[src/rtl/vga_pkg.sv]
// Shared definitions for the VGA timing generator: timing presets, colour modes,
// control-bundle type and the colour helper functions.
package vga_pkg;

    localparam int VGA640_H_ACTIVE = 32'd640;
    localparam int VGA640_H_FRONT  = 32'd16;
    localparam int VGA640_H_PULSE  = 32'd96;
    localparam int VGA640_H_BACK   = 32'd48;
    localparam int VGA640_V_ACTIVE = 32'd480;
    localparam int VGA640_V_FRONT  = 32'd10;
    localparam int VGA640_V_PULSE  = 32'd2;
    localparam int VGA640_V_BACK   = 32'd33;

    // 800x600@72 (50 MHz pixel clock, both syncs active-high)
    localparam int VGA800_H_ACTIVE = 32'd800;
    localparam int VGA800_H_FRONT  = 32'd56;
    localparam int VGA800_H_PULSE  = 32'd120;
    localparam int VGA800_H_BACK   = 32'd64;
    localparam int VGA800_V_ACTIVE = 32'd600;
    localparam int VGA800_V_FRONT  = 32'd37;
    localparam int VGA800_V_PULSE  = 32'd6;
    localparam int VGA800_V_BACK   = 32'd23;

    typedef enum logic [1:0] {
        COLOR_GRAY8  = 2'd0,
        COLOR_RGB332 = 2'd1,
        COLOR_RGB888 = 2'd2
    } color_mode_e;

    typedef struct packed {
        logic blank;
        logic hsync;
        logic vsync;
    } vga_ctl_t;

    function automatic logic [23:0] decode_color(input logic [23:0] c, input color_mode_e mode);
        logic [23:0] rgb;
        case (mode)
            COLOR_RGB332: rgb = {c[7:5], c[7:5], c[7:6], c[4:2], c[4:2], c[4:3], {4{c[1:0]}}};
            COLOR_RGB888: rgb = c;
            default:      rgb = {3{c[7:0]}};
        endcase
        return rgb;
    endfunction

    // Colour-bar table: white, yellow, cyan, green, magenta, red, blue, black
    function automatic logic [23:0] bar_color(input logic [2:0] idx);
        logic [23:0] rgb;
        case (idx)
            3'd0:    rgb = 24'hFFFFFF;
            3'd1:    rgb = 24'hFFFF00;
            3'd2:    rgb = 24'h00FFFF;
            3'd3:    rgb = 24'h00FF00;
            3'd4:    rgb = 24'hFF00FF;
            3'd5:    rgb = 24'hFF0000;
            3'd6:    rgb = 24'h0000FF;
            default: rgb = 24'h000000;
        endcase
        return rgb;
    endfunction

endpackage

[src/rtl/vga_axis_counter.sv]
// One timing axis: position counter plus active-region and sync-pulse decode.
// Used once per pixel for the horizontal axis and once per line for the vertical axis.
module vga_axis_counter
    import vga_pkg::*;
#(
    parameter int   ACTIVE = 640,
    parameter int   FRONT  = 16,
    parameter int   PULSE  = 96,
    parameter int   BACK   = 48,
    parameter logic POL    = 1'b0,
    parameter int   W      = 10
) (
    input  logic         clock,
    input  logic         reset,
    input  logic         en,
    output logic [W-1:0] count,
    output logic         last,
    output logic         active,
    output logic         sync_lvl
);

    localparam int         TOTAL     = ACTIVE + FRONT + PULSE + BACK;
    // One extra bit so ACTIVE or TOTAL equal to 2**W still compare correctly
    localparam logic [W:0] LAST_C    = (W+1)'(TOTAL - 1);
    localparam logic [W:0] ACT_C     = (W+1)'(ACTIVE);
    localparam logic [W:0] SYNC_LO_C = (W+1)'(ACTIVE + FRONT);
    localparam logic [W:0] SYNC_HI_C = (W+1)'(ACTIVE + FRONT + PULSE);
    localparam logic [W-1:0] ONE_C   = W'(1);

    logic [W-1:0] count_r;
    logic [W:0]   count_ext_s;

    assign count_ext_s = {1'b0, count_r};

    // Position counter, wraps to zero after the last back-porch position
    always_ff @(posedge clock) begin
        if (!reset) begin
            count_r <= {W{1'b0}};
        end else if (en) begin
            if (last) begin
                count_r <= {W{1'b0}};
            end else begin
                count_r <= count_r + ONE_C;
            end
        end
    end

    assign count    = count_r;
    assign last     = (count_ext_s == LAST_C);
    assign active   = (count_ext_s < ACT_C);
    assign sync_lvl = ((count_ext_s >= SYNC_LO_C) && (count_ext_s < SYNC_HI_C)) ? POL : ~POL;

endmodule

[src/rtl/vga_timing_gen.sv]
// VGA timing generator with frame-buffer latency compensation and DAC colour pipeline.
// Optional VGA_TEST_PATTERN_EN adds input pattern_en and an eight-bar colour test pattern.
module vga_timing_gen
    import vga_pkg::*;
#(
    parameter int   H_ACTIVE   = VGA640_H_ACTIVE,
    parameter int   H_FRONT    = VGA640_H_FRONT,
    parameter int   H_PULSE    = VGA640_H_PULSE,
    parameter int   H_BACK     = VGA640_H_BACK,
    parameter int   V_ACTIVE   = VGA640_V_ACTIVE,
    parameter int   V_FRONT    = VGA640_V_FRONT,
    parameter int   V_PULSE    = VGA640_V_PULSE,
    parameter int   V_BACK     = VGA640_V_BACK,
    parameter logic HS_POL     = 1'b0,
    parameter logic VS_POL     = 1'b0,
    parameter int   LATENCY    = 2,
    parameter int   COLOR_MODE = 0,
    parameter int   CNT_W      = 10
) (
    input  logic             clock,
    input  logic             reset,
`ifdef VGA_TEST_PATTERN_EN
    input  logic             pattern_en,
`endif
    input  logic [23:0]      color_in,
    output logic [CNT_W-1:0] next_x,
    output logic [CNT_W-1:0] next_y,
    output logic             next_valid,
    output logic             line_start,
    output logic             frame_start,
    output logic [15:0]      frame_cnt,
    output logic             hsync,
    output logic             vsync,
    output logic             blank,
    output logic             sync,
    output logic             clk,
    output logic [7:0]       red,
    output logic [7:0]       green,
    output logic [7:0]       blue
);

    localparam color_mode_e MODE_C = (COLOR_MODE == 1) ? COLOR_RGB332 :
                                     (COLOR_MODE == 2) ? COLOR_RGB888 : COLOR_GRAY8;
    localparam vga_ctl_t CTL_IDLE_C = {1'b0, ~HS_POL, ~VS_POL};

    logic [CNT_W-1:0] h_count_s;
    logic [CNT_W-1:0] v_count_s;
    logic             h_last_s;
    logic             v_last_s;
    logic             h_active_s;
    logic             v_active_s;
    logic             hs_raw_s;
    logic             vs_raw_s;

    vga_axis_counter #(
        .ACTIVE (H_ACTIVE), .FRONT (H_FRONT), .PULSE (H_PULSE), .BACK (H_BACK),
        .POL    (HS_POL),   .W     (CNT_W)
    ) u_h_axis (
        .clock    (clock),
        .reset    (reset),
        .en       (1'b1),
        .count    (h_count_s),
        .last     (h_last_s),
        .active   (h_active_s),
        .sync_lvl (hs_raw_s)
    );

    vga_axis_counter #(
        .ACTIVE (V_ACTIVE), .FRONT (V_FRONT), .PULSE (V_PULSE), .BACK (V_BACK),
        .POL    (VS_POL),   .W     (CNT_W)
    ) u_v_axis (
        .clock    (clock),
        .reset    (reset),
        .en       (h_last_s),
        .count    (v_count_s),
        .last     (v_last_s),
        .active   (v_active_s),
        .sync_lvl (vs_raw_s)
    );

    assign next_valid  = h_active_s & v_active_s;
    assign next_x      = next_valid ? h_count_s : {CNT_W{1'b0}};
    assign next_y      = next_valid ? v_count_s : {CNT_W{1'b0}};
    assign line_start  = (h_count_s == {CNT_W{1'b0}});
    assign frame_start = line_start & (v_count_s == {CNT_W{1'b0}});

    // Tap i feeds delay stage i; tap LATENCY is the pixel whose colour is on color_in now
    vga_ctl_t ctl_dly_r [LATENCY+1];
    vga_ctl_t ctl_tap_s [LATENCY+1];

    assign ctl_tap_s[0] = {next_valid, hs_raw_s, vs_raw_s};
    for (genvar i = 1; i <= LATENCY; i++) begin : g_ctl_tap
        assign ctl_tap_s[i] = ctl_dly_r[i-1];
    end

    // Blank/sync delay line, flushed to the idle level so no partial line follows reset
    always_ff @(posedge clock) begin
        for (int i = 0; i <= LATENCY; i++) begin
            if (!reset) begin
                ctl_dly_r[i] <= CTL_IDLE_C;
            end else begin
                ctl_dly_r[i] <= ctl_tap_s[i];
            end
        end
    end

    logic [23:0] pix_s;

`ifdef VGA_TEST_PATTERN_EN
    localparam int               BAR_W      = (H_ACTIVE >= 8) ? (H_ACTIVE / 8) : 1;
    localparam logic [CNT_W-1:0] BAR_W_C    = CNT_W'(BAR_W);
    localparam logic [CNT_W-1:0] BAR_LAST_C = CNT_W'(7);

    logic [CNT_W-1:0] x_dly_r [LATENCY+1];
    logic [CNT_W-1:0] x_tap_s [LATENCY+1];
    logic [CNT_W-1:0] bar_q_s;
    logic [2:0]       bar_idx_s;

    assign x_tap_s[0] = next_x;
    for (genvar i = 1; i <= LATENCY; i++) begin : g_x_tap
        assign x_tap_s[i] = x_dly_r[i-1];
    end

    // Column delay line so the bars line up with frame-buffer pixels
    always_ff @(posedge clock) begin
        for (int i = 0; i <= LATENCY; i++) begin
            if (!reset) begin
                x_dly_r[i] <= {CNT_W{1'b0}};
            end else begin
                x_dly_r[i] <= x_tap_s[i];
            end
        end
    end

    assign bar_q_s = x_tap_s[LATENCY] / BAR_W_C;

    // Bar index, clamped for widths that are not a multiple of eight
    always_comb begin
        if (bar_q_s > BAR_LAST_C) begin
            bar_idx_s = 3'd7;
        end else begin
            bar_idx_s = bar_q_s[2:0];
        end
    end

    // Colour source select between test pattern and frame buffer
    always_comb begin
        if (pattern_en) begin
            pix_s = bar_color(bar_idx_s);
        end else begin
            pix_s = decode_color(color_in, MODE_C);
        end
    end
`else
    // Colour source is always the frame buffer
    always_comb begin
        pix_s = decode_color(color_in, MODE_C);
    end
`endif

    logic [23:0] rgb_r;
    logic [15:0] frame_cnt_r;

    // DAC colour register; dark whenever the aligned pixel is in blanking
    always_ff @(posedge clock) begin
        if (!reset) begin
            rgb_r <= 24'h000000;
        end else if (ctl_tap_s[LATENCY].blank) begin
            rgb_r <= pix_s;
        end else begin
            rgb_r <= 24'h000000;
        end
    end

    // Completed-frame counter, steps when both axes wrap together
    always_ff @(posedge clock) begin
        if (!reset) begin
            frame_cnt_r <= 16'h0000;
        end else if (h_last_s && v_last_s) begin
            frame_cnt_r <= frame_cnt_r + 16'h0001;
        end
    end

    assign frame_cnt = frame_cnt_r;
    assign blank     = ctl_dly_r[LATENCY].blank;
    assign hsync     = ctl_dly_r[LATENCY].hsync;
    assign vsync     = ctl_dly_r[LATENCY].vsync;
    assign red       = rgb_r[23:16];
    assign green     = rgb_r[15:8];
    assign blue      = rgb_r[7:0];
    assign sync      = 1'b0;
    assign clk       = clock;

endmodule

[config.mk]
export PLATFORM = asap7
export DESIGN_NAME = vga_timing_gen
export DESIGN_NICKNAME = d
export VERILOG_FILES = /design/src/rtl/vga_pkg.sv /design/src/rtl/vga_axis_counter.sv /design/src/rtl/vga_timing_gen.sv
export SDC_FILE = /design/constraint.sdc
export NUM_CORES = 1
export LEC_CHECK = 0
export ABC_AREA = 1
export BUFFER_PORTS_ARGS = -buffer_cell BUFx2_ASAP7_75t_R
export CORE_ASPECT_RATIO = 0.5
export CORE_MARGIN = 1
export CORE_UTILIZATION = 58
export CORNER = BC
export CTS_CLUSTER_DIAMETER = 40
export DETAILED_ROUTE_END_ITERATION = 7
export PLACE_DENSITY = 0.88
export SLEW_MARGIN = 0
export SYNTH_ARGS = -nofsm -noshare
export SYNTH_HDL_FRONTEND = slang
export SYNTH_SLANG_ARGS = --single-unit
[constraint.sdc]
# times in ps, capacitances in fF
create_clock -name clock -period 350 [get_ports clock]
set_input_delay 87.5 -clock clock [delete_from_list [all_inputs] [get_ports clock]]
set_output_delay 87.5 -clock clock [all_outputs]
set_load 2 [all_outputs]
==> run metrics, run 1 <==
crit path DAT 244 ps; # nets final 461; DP Wirelength 572 um; Routed M2 length 282 um; Setup crit start kind flop; Tightest Pin Transition 93.8 ps; clock buffer depth 2; first-pass GRT wire length 1190 um; via count 3004; GRT Residual Overflow 0; num rows 22; CP top delay family simple AND/OR/NAND/NOR gates; distinct cell type count after synthesis 27; Yosys top cell by area DFFHQNx1; worst-skew pair later-pin latency 46 ps; io pins 94; RSZ-0062 raised after global routing false; area of the mapped netlist 44.3 sq um; ranking of synthesized cells by area DFFHQNx1, NAND2x1, AOI21x1; max-slew violations 0; CP peak stage delay 50 ps; slew margin rel. 70.7%; Final Hold Fails 0; M3 WL 347 um; Inst Count DP 472; final setup TNS 0 ps; post-route cell area 50.8 sq um; clk slew on worst S/H paths 25 ps; core box area 73.1 sq um; register area share after synthesis 34.9%; fin util 69.4%; vias in the first global route 2743; DR iter-0 viols 52; CTS tree built; top-area cell type share of the netlist area 34.9%; status finished, final reports clean; area post-placement 49.0 sq um; LEAKAGE 0.0322 uW; worst vdd ir 0.00531 V; share of cells above drive strength 1 32.6%; CP Capture Type output port; die area 117 sq um; Initial Utilization 60.6%; synth warn 1; postcts setup bufs 0; Period minus WS final 332 ps; GRT Total Usage 7.69%; synthesized area per cell 0.117 sq um; placer congestion estimate 0.527; Chip Width 14.4 um; Setup CP Type reg -> out; Vias/cell 6.26; Root Driver BUFx4; WL per Instance 1.52 um; cts hold-fix bufs 0; Num CTS Buffers 5; # resized after CTS 0; Period Utilization, post-route 94.8%; Worst path slowest cell DFFHQNx1; Power Dens Cells 9120 nW/um^2; worst-path cell chain NOR2x1 -> AND3x1 -> NOR2x1 -> AND2x2 -> BUFx2; Final Setup Violations 0; post-synthesis register bit count 53; final antenna-violating net count 0; Final Skew 4.32 ps; TritonRoute pass-1 iters 3; CP max FO 21; ant diodes 0; largest net degree at the start of global routing 26; max-cap viol count 0; area delta synth->final 14.5%; Final Non-Filler Cells 480; Buffers & Inverters on Critical Path 1; Data required, critical path 263 ps; Worst Hold Class reg -> reg; PnR Total Power 463 uW; Die Span Y 8.18 um; residual DRC count 0; most frequent CP cell NOR2x1; PortBufs 75; M4 WL 58 um; # H-tree levels 2; Post-Synthesis Cells 378; fmax 3010 MHz; Post-Route WL 729 um
-- state kept, by name (all words and copies together) (netlist names) --
register        cells
ctl_dly_r           9
frame_cnt          16
rgb_r               8
u_h_axis.count     10
u_v_axis.count     10
-- area by class of cell --
type                            count  area, sq um
Fill cell                         401         22.4
Clock buffer                        8         1.46
Clock inverter                      1        0.321
Timing Repair Buffer               76         5.57
Multi-Input combinational cell    234         23.8
Inverter                           62         2.76
Tie cell                            2       0.0875
Tap cell                           44         1.28
Sequential cell                    53         15.5
-- worst register-to-register path: cells and delay by family, from the launching register on --
family	cells	stage delay, ps
compound gates	1	11
flops	1	56
simple gates	7	164
-- worst paths after layout --
| path | startpoint | slack, ps | end | depth (start not counted) |
|---|---|---|---|---|
| max | u_v_axis.count[6] | 18 | next_x[7] | 5 |
| min | ctl_dly_r[0][0] | 31 | ctl_dly_r[1][0] | 1 |
| max reg2reg | u_h_axis.count[0] | 107 | frame_cnt[10] | 8 |
| min reg2reg | ctl_dly_r[0][0] | 31 | ctl_dly_r[1][0] | 1 |
-- per-stage QoR --
stage	worst slack (ps)	hold WS [ps]
global route	10.4	32.4
floorplan	74.9	30.4
finish	18.3	31.1
CTS	18.4	31.3
global placement	72.7	30.5
detailed placement	72.2	30.7
-- power by group --
group / leakage (uW) / switching (uW) / internal, uW
logic: 0.0224 / 15.7 / 12.4
registers: 0.00845 / 2.26 / 229
clock network: 0.00143 / 86.7 / 117
-- cell usage after synthesis --
cell type	n
BUFx12f	1
OAI21x1	9
TIELOx1	1
OR4x1	2
NAND3x1	6
XOR2x2	10
OA21x2	3
BUFx2	26
NAND2x1	62
NAND3x2	1
INVx2	3
NOR2x2	4
AOI211x1	1
AND2x2	31
OR3x1	1
AND3x1	22
BUFx3	1
AND4x2	1
DFFHQNx1	53
NOR2x1	38
AO21x1	4
INVx1	59
NAND2x2	4
AND4x1	3
AOI21x1	29
NOR3x1	2
AND5x1	1
-- kinds of logic after synthesis --
| logic type | synth area share [%] |
|---|---|
| xor+xnor | 3.62 |
| buf+inv | 11.3 |
| simple gates | 38.3 |
| other cells | 0.0987 |
| compound gates | 11.9 |
| flops | 34.9 |
-- layout by cell type, fill, tap and decap left out, types with 4 or more instances in the layout --
cell       n
NAND3x1    6
NOR2x2     4
AO21x1     4
OAI21x1    9
AND3x1    22
AOI21x1   29
INVx1     59
NAND2x2    4
XOR2x2    10
AND2x2    31
BUFx4      5
NAND2x1   62
NOR2x1    38
BUFx2     75
DFFHQNx1  53
-- metal layers --
layer / vias up / part of all wire, % / global-route usage, %
M4: 69 / 8.0 / 2.94
M1: 1247 / - / -
M5: 0 / 5.5 / 2.44
M6: 0 / 0 / 0
M2: 1537 / 39 / 16.3
M7: - / 0 / 0
M3: 151 / 48 / 15.7
Power figures use the tool's default switching activity.
==> run 2: changes to the inputs <==
--- a/config.mk
+++ b/config.mk
@@ -5,14 +5,14 @@
 export SDC_FILE = /design/constraint.sdc
 export NUM_CORES = 1
 export LEC_CHECK = 0
-export ABC_AREA = 1
 export BUFFER_PORTS_ARGS = -buffer_cell BUFx2_ASAP7_75t_R
 export CORE_ASPECT_RATIO = 0.5
 export CORE_MARGIN = 1
-export CORE_UTILIZATION = 58
+export CORE_UTILIZATION = 56
 export CORNER = BC
 export CTS_CLUSTER_DIAMETER = 40
 export DETAILED_ROUTE_END_ITERATION = 7
+export GPL_TIMING_DRIVEN = 0
 export PLACE_DENSITY = 0.88
 export SLEW_MARGIN = 0
 export SYNTH_ARGS = -nofsm -noshare
==> constraint.sdc (replaced) <==
# times in ps, capacitances in fF
create_clock -name clock -period 350 [get_ports clock]
set_input_delay 35 -clock clock [delete_from_list [all_inputs] [get_ports clock]]
set_output_delay 35 -clock clock [all_outputs]
set_load 2 [all_outputs]
==> run 2 against run 1 <==
Critical path depth rose by 2. Sequential share of layout area up 2.5 points. Global-route usage grew 1.1 points. Setup slack improved by 15 ps. Fmax is 4.6% higher. Total power shrank 6.6%. Utilization is 1.9 points higher.
==> run metrics, run 2 <==
status finished, final reports clean; CP max FO 10 (-52%); TritonRoute pass-1 iters 3 (unchanged); area delta synth->final 23.8%; Initial Utilization 57.6% (-3.0 points); GRT Residual Overflow 0 (unchanged); commonest cells after routing, fill and taps aside BUFx2, DFFHQNx1, INVx1; Yosys top cell by area DFFHQNx1; num rows 21 (-4.5%); CTS tree built; RSZ-0062 raised after global routing false; ranking of synthesized cells by area DFFHQNx1, AND3x1, BUFx2; Final Setup Violations 0 (unchanged); CP peak stage delay 51 ps (about the same); # resized after CTS 0 (unchanged); Post-synth top cells DFFHQNx1, INVx1, AND3x1; max-cap viol count 0 (unchanged); Post-Route WL 749 um (+2.7%); crit path DAT 282 ps (+38 ps); ant diodes 0 (unchanged); most common cell after layout, fill and taps aside BUFx2; DR iter-0 viols 53 (+1.9%); placer congestion estimate 0.544 (+3.2%); register area share after synthesis 40.7% (+5.9 points); clk slew on worst S/H paths 22 ps (-3 ps); Final Skew 3.20 ps (-1.12 ps); GRT Total Usage 8.81% (+1.1 points); Worst Hold Class in -> reg; CP top delay family simple AND/OR/NAND/NOR gates; PortBufs 74 (-1.3%); LEAKAGE 0.0323 uW (+0.12%); first-pass GRT wire length 1220 um (+3.0%); WL per Instance 1.66 um (+9.6%); DP Wirelength 573 um (+0.24%); Buffers & Inverters on Critical Path 3 (+2); Period minus WS final 317 ps (-14.6 ps); ys async rst share 0% (unchanged); Power Dens Cells 9200 nW/um^2 (+0.91%); Setup CP Type reg -> out; via count 2868 (-4.5%); Worst path slowest cell DFFHQNx1; # nets final 433 (-6.1%); postcts setup bufs 0 (unchanged); Vias/cell 6.37 (+1.8%); largest net degree at the start of global routing 17 (-35%); vias in the first global route 2840 (+3.5%); area of the mapped netlist 37.9 sq um (-14%); worst-path cell chain INVx1 -> OR3x1 -> AND3x1 -> NAND2x1 -> BUFx2 -> NOR2x1 -> BUFx2; max-slew violations 0 (unchanged); Die Span Y 7.82 um (-4.4%); final setup TNS 0 ps (unchanged); slew margin rel. 80.7% (+10 points); Tightest Pin Transition 61.8 ps (-32.0 ps); final antenna-violating net count 0 (unchanged); Final Hold Fails 0 (unchanged); max reg flops 16 (unchanged); cts hold-fix bufs 16 (+16); main flop type after synthesis DFFHQNx1; Post-Synthesis Cells 306 (-19%); most common cell in the netlist DFFHQNx1; fmax 3150 MHz (+4.6%); Chip Width 13.6 um (-5.0%); Setup crit start kind flop; worst vdd ir 0.00405 V (-24%); Period Utilization, post-route 90.6% (-4.2 points); top-area cell type share of the netlist area 40.7% (+5.9 points); Data required, critical path 315 ps (+52 ps); FF-to-FF setup slack 105 ps (about the same); worst-skew pair later-pin latency 60 ps (+14 ps); die area 107 sq um (-9.2%); residual DRC count 0 (unchanged); PnR Total Power 432 uW (-6.6%); distinct cell type count after synthesis 30 (+11%); synth warn 1 (unchanged); post-synthesis register bit count 53 (unchanged); core box area 65.8 sq um (-10%); most frequent CP cell BUFx2; synthesized area per cell 0.124 sq um (+5.7%); share of cells above drive strength 1 44.9% (+12 points); CP Capture Type output port; io pins 94 (unchanged)
[run 2: cell types whose count changed after synthesis, moves of 12 or more]
cell     change
OR4x1       +12
OR3x1       +18
NAND2x1     -45
AOI21x1     -28
NOR2x1      -20
INVx1       -22
AND2x2      -20
[run 2: per-layer routing]
metal  vias to the layer above  global-route usage [%]  routed length [um]
M7                           -                       0                   0
M6                           0                       0                   0
M5                           0                    2.55                  29
M4                          39                    3.38                  81
M3                         180                    19.0                 356
M2                        1477                    18.1                 281
M1                        1172                       -                   -
[run 2: worst paths after layout]
check | cells past startpoint | end | startpoint
max reg2reg | 7 | frame_cnt[14] | u_h_axis.count[4]
min reg2reg | 1 | ctl_dly_r[2][1] | ctl_dly_r[1][1]
min | 4 | frame_cnt[15] | reset
max | 7 | next_y[8] | u_h_axis.count[8]
[run 2: layout make-up]
type	count	area, sq um
fillers	332	18.9
multi-input cells	174	17.3
flip-flops and latches	53	15.5
repair buffers	89	6.49
plain buffers	41	3.53
inverters	37	1.62
well taps	42	1.22
clock buffers	10	1.12
clock inverters	2	0.146
tie cells	2	0.0875
[run 2: cells by family after synthesis]
group	share of synthesized area [%]
AO/OA/AOI/OAI	5.65
AND/OR/NAND/NOR	35.2
XOR/XNOR	4.73
other	0.115
buffers and inverters	13.6
flip-flops	40.7
[run 2: worst register-to-register path, delay by kind of cell (launching register included)]
kind / cells / stage delay [ps]
compound gates: 1 / 11
buf+inv: 2 / 35
flops: 1 / 54
simple gates: 4 / 137
[run 2: power by group]
part           internal [uW]  total [uW]  switching [uW]  leakage [uW]
sequential               229         231            2.15       0.00845
clock                   84.7         168            83.2       0.00102
combinational           17.5        33.2            15.7        0.0228
[run 2: metrics by stage]
stage | setup WS (ps) | utilization [%] | std cells | hold slack (ps) | cell area, sq um
after global placement | 107 | 67.8 | 423 | 30.5 | 44.6
after CTS | 37.1 | 71.3 | 450 | 2.15 | 47.0
after detailed placement | 104 | 67.8 | 423 | 30.8 | 44.6
after floorplan | 117 | - | 307 | 30.4 | 38.0
final | 32.9 | 71.3 | 450 | 2.76 | 47.0
after global routing | 27.4 | 71.3 | 450 | 2.62 | 47.0
==> run 3: changes to the inputs <==
--- a/config.mk
+++ b/config.mk
@@ -13,8 +13,10 @@
 export CTS_CLUSTER_DIAMETER = 40
 export DETAILED_ROUTE_END_ITERATION = 7
 export GPL_TIMING_DRIVEN = 0
-export PLACE_DENSITY = 0.88
+export PLACE_DENSITY = 0.87
 export SLEW_MARGIN = 0
 export SYNTH_ARGS = -nofsm -noshare
 export SYNTH_HDL_FRONTEND = slang
+export SYNTH_HIERARCHICAL = 1
+export SYNTH_MINIMUM_KEEP_SIZE = 0
 export SYNTH_SLANG_ARGS = --single-unit
==> run 3 against run 2 <==
Synthesized area rose by 2.0%. Final area rose by 2.5%. Utilization rose by 1.1 points. Clock-buffer cell count rose by 1. Synthesized cell count rose by 4.6%. Sequential power barely moved. Cell count rose by 4.4%. Setup slack improved by 35 ps. Sequential share of layout area fell by 0.80 points. Total power rose by 1.2%. Largest cell class unchanged.
==> run metrics, run 3 <==
status finished, final reports clean; fill cell count 326 (-1.8%); DR top layer M5; Final Hold Fails 0 (unchanged); top-area cell type share of the netlist area 39.9% (-0.81 points); ys async rst share 0% (unchanged); Data required, critical path 315 ps (about the same); fmax 3550 MHz (+12%); WL per Instance 1.67 um (+0.35%); CP Capture Type output port; Final WS setup 68.0 ps (+35.1 ps); LEAKAGE 0.0324 uW (+0.26%); Final Skew 2.48 ps (-0.729 ps); Chip Width 13.8 um (+0.86%); max-cap viol count 0 (unchanged); distinct cell type count after synthesis 34 (+13%); Vias/cell 6.49 (+1.9%); GRT Total Usage 9.30% (+0.49 points); area of the mapped netlist 38.7 sq um (+2.0%); core box area 66.4 sq um (+0.93%); worst-skew pair later-pin latency 61 ps (about the same); Setup CP Type reg -> out; Final Non-Filler Cells 470 (+4.4%); largest net degree at the start of global routing 18 (+1); synthesized area per cell 0.121 sq um (-2.4%); FF/Latch Area 15.5 sq um (unchanged); main flop type after synthesis DFFHQNx1; ranking of synthesized cells by area DFFHQNx1, AND3x1, INVx1; residual DRC count 0 (unchanged); area post-placement 45.7 sq um (+2.4%); num rows 21 (unchanged); DP Worst Slack 80.5 ps (-23.2 ps); # nets final 453 (+4.6%); placer congestion estimate 0.520 (-4.4%); area occupied by multi-input gates 18.4 sq um (+6.2%); worst vdd ir 0.00367 V (-9.4%); TritonRoute pass-1 iters 4 (+1); GRT Residual Overflow 0 (unchanged); Inst Count DP 442 (+4.5%); post-route cell area 48.1 sq um (+2.5%); Hold Path Cell Cnt 4 (unchanged); CTS tree built; M4 WL 70 um (-14%); final antenna-violating net count 0 (unchanged); die area 108 sq um (+1.6%); vias in the first global route 3004 (+5.8%); Period minus WS final 282 ps (-35.1 ps); share of cells above drive strength 1 42.5% (-2.3 points); Post-Route WL 785 um (+4.8%); clk slew on worst S/H paths 23 ps (+2 ps); crit path DAT 247 ps (-35 ps); commonest cells after routing, fill and taps aside BUFx2, INVx1, DFFHQNx1; Worst Hold Class in -> reg; DP Wirelength 602 um (+4.9%); DR iter-0 viols 49 (-7.5%); r2r worst-path depth 8 (+1); area delta synth->final 24.3%; register area share after synthesis 39.9% (-0.81 points); slew margin rel. 84.9% (+4.2 points); first-pass GRT wire length 1300 um (+6.3%); Tightest Pin Transition 48.3 ps (-13.5 ps); synth warn 34 (+33); most common cell in the netlist INVx1; Setup crit start kind flop; Die Span Y 7.88 um (+0.75%); most common cell after layout, fill and taps aside BUFx2; Power Dens Cells 9090 nW/um^2 (-1.3%); PortBufs 76 (+2.7%); Final Setup Violations 0 (unchanged); Yosys top cell by area DFFHQNx1; max-slew violations 0 (unchanged); io pins 94 (unchanged); RSZ-0062 raised after global routing false; Routed M2 length 287 um (+2.1%); final setup TNS 0 ps (unchanged); Initial Utilization 58.3% (+0.63 points); Post-Synthesis Cells 320 (+4.6%); post-synthesis register bit count 53 (unchanged); M3 WL 378 um (+6.2%); max reg flops 16 (unchanged); ant diodes 0 (unchanged); CP max FO 10 (unchanged); via count 3052 (+6.4%); Post-synth top cells INVx1, DFFHQNx1, AND3x1; Period Utilization, post-route 80.6% (-10 points)
-- run 3: power by group --
part	total [uW]	switching [uW]	internal (uW)	leakage (uW)
registers	230	1.53	229	0.00846
logic	34.3	16.7	17.6	0.0228
clock network	173	84.6	87.9	0.00107
total	437	103	334	0.0324
-- run 3: final cells by class --
type                    count  area share [%]
tie cells                   6           0.545
repair buffers             92            13.9
flip-flops and latches     53            32.1
clock inverters             1           0.242
clock buffers              11            2.48
multi-input cells         179            38.2
well taps                  42            2.54
plain buffers              29            4.70
inverters                  57            5.27
-- run 3: layer usage --
layer | GRT usage [%] | vias up
M1 | - | 1259
M2 | 18.0 | 1557
M3 | 20.0 | 188
M4 | 3.44 | 48
M6 | 0 | 0
M7 | 0 | -
M5 | 4.13 | 0
-- run 3: cell families after synthesis --
logic type      Yosys count  share of synthesized area (%)
other cells               2                          0.226
simple gates            140                           34.8
flops                    53                           39.9
buf+inv                  86                           12.4
compound gates           31                           9.34
xor+xnor                  8                           3.35
-- run 3: final timing paths --
check	startpoint	end	slack [ps]
worst max-delay path	u_v_axis/count[5]	next_valid	68
worst min-delay path	color_in[7]	rgb_r[15]	5
worst max register to register	u_h_axis/count[6]	frame_cnt[15]	77
worst min register to register	ctl_dly_r[0][1]	ctl_dly_r[1][1]	30
-- run 3: worst max-delay path: stages (launching register included) --
cell and delay (ps):
DFFHQNx1 53, OR3x1 30, OR2x4 28, AND2x2 18
BUFx2 23, AND2x2 18, BUFx2 15
-- run 3: per-stage QoR --
step	hold slack [ps]	total power, uW	utilization, %
3_5_place_dp	30.7	282	68.7
3_3_place_gp	30.5	282	68.7
4_1_cts	4.54	439	72.4
2_1_floorplan	30.4	266	-
5_1_grt	5.00	447	72.4
6_report	5.44	437	72.4
-- run 3: timing repair --
item | 4_1_cts | 5_1_grt
setup buffers | 0 | 0
resized for setup | 0 | 0
hold endpoints to repair | 12 | 0
hold buffers | 17 | 0
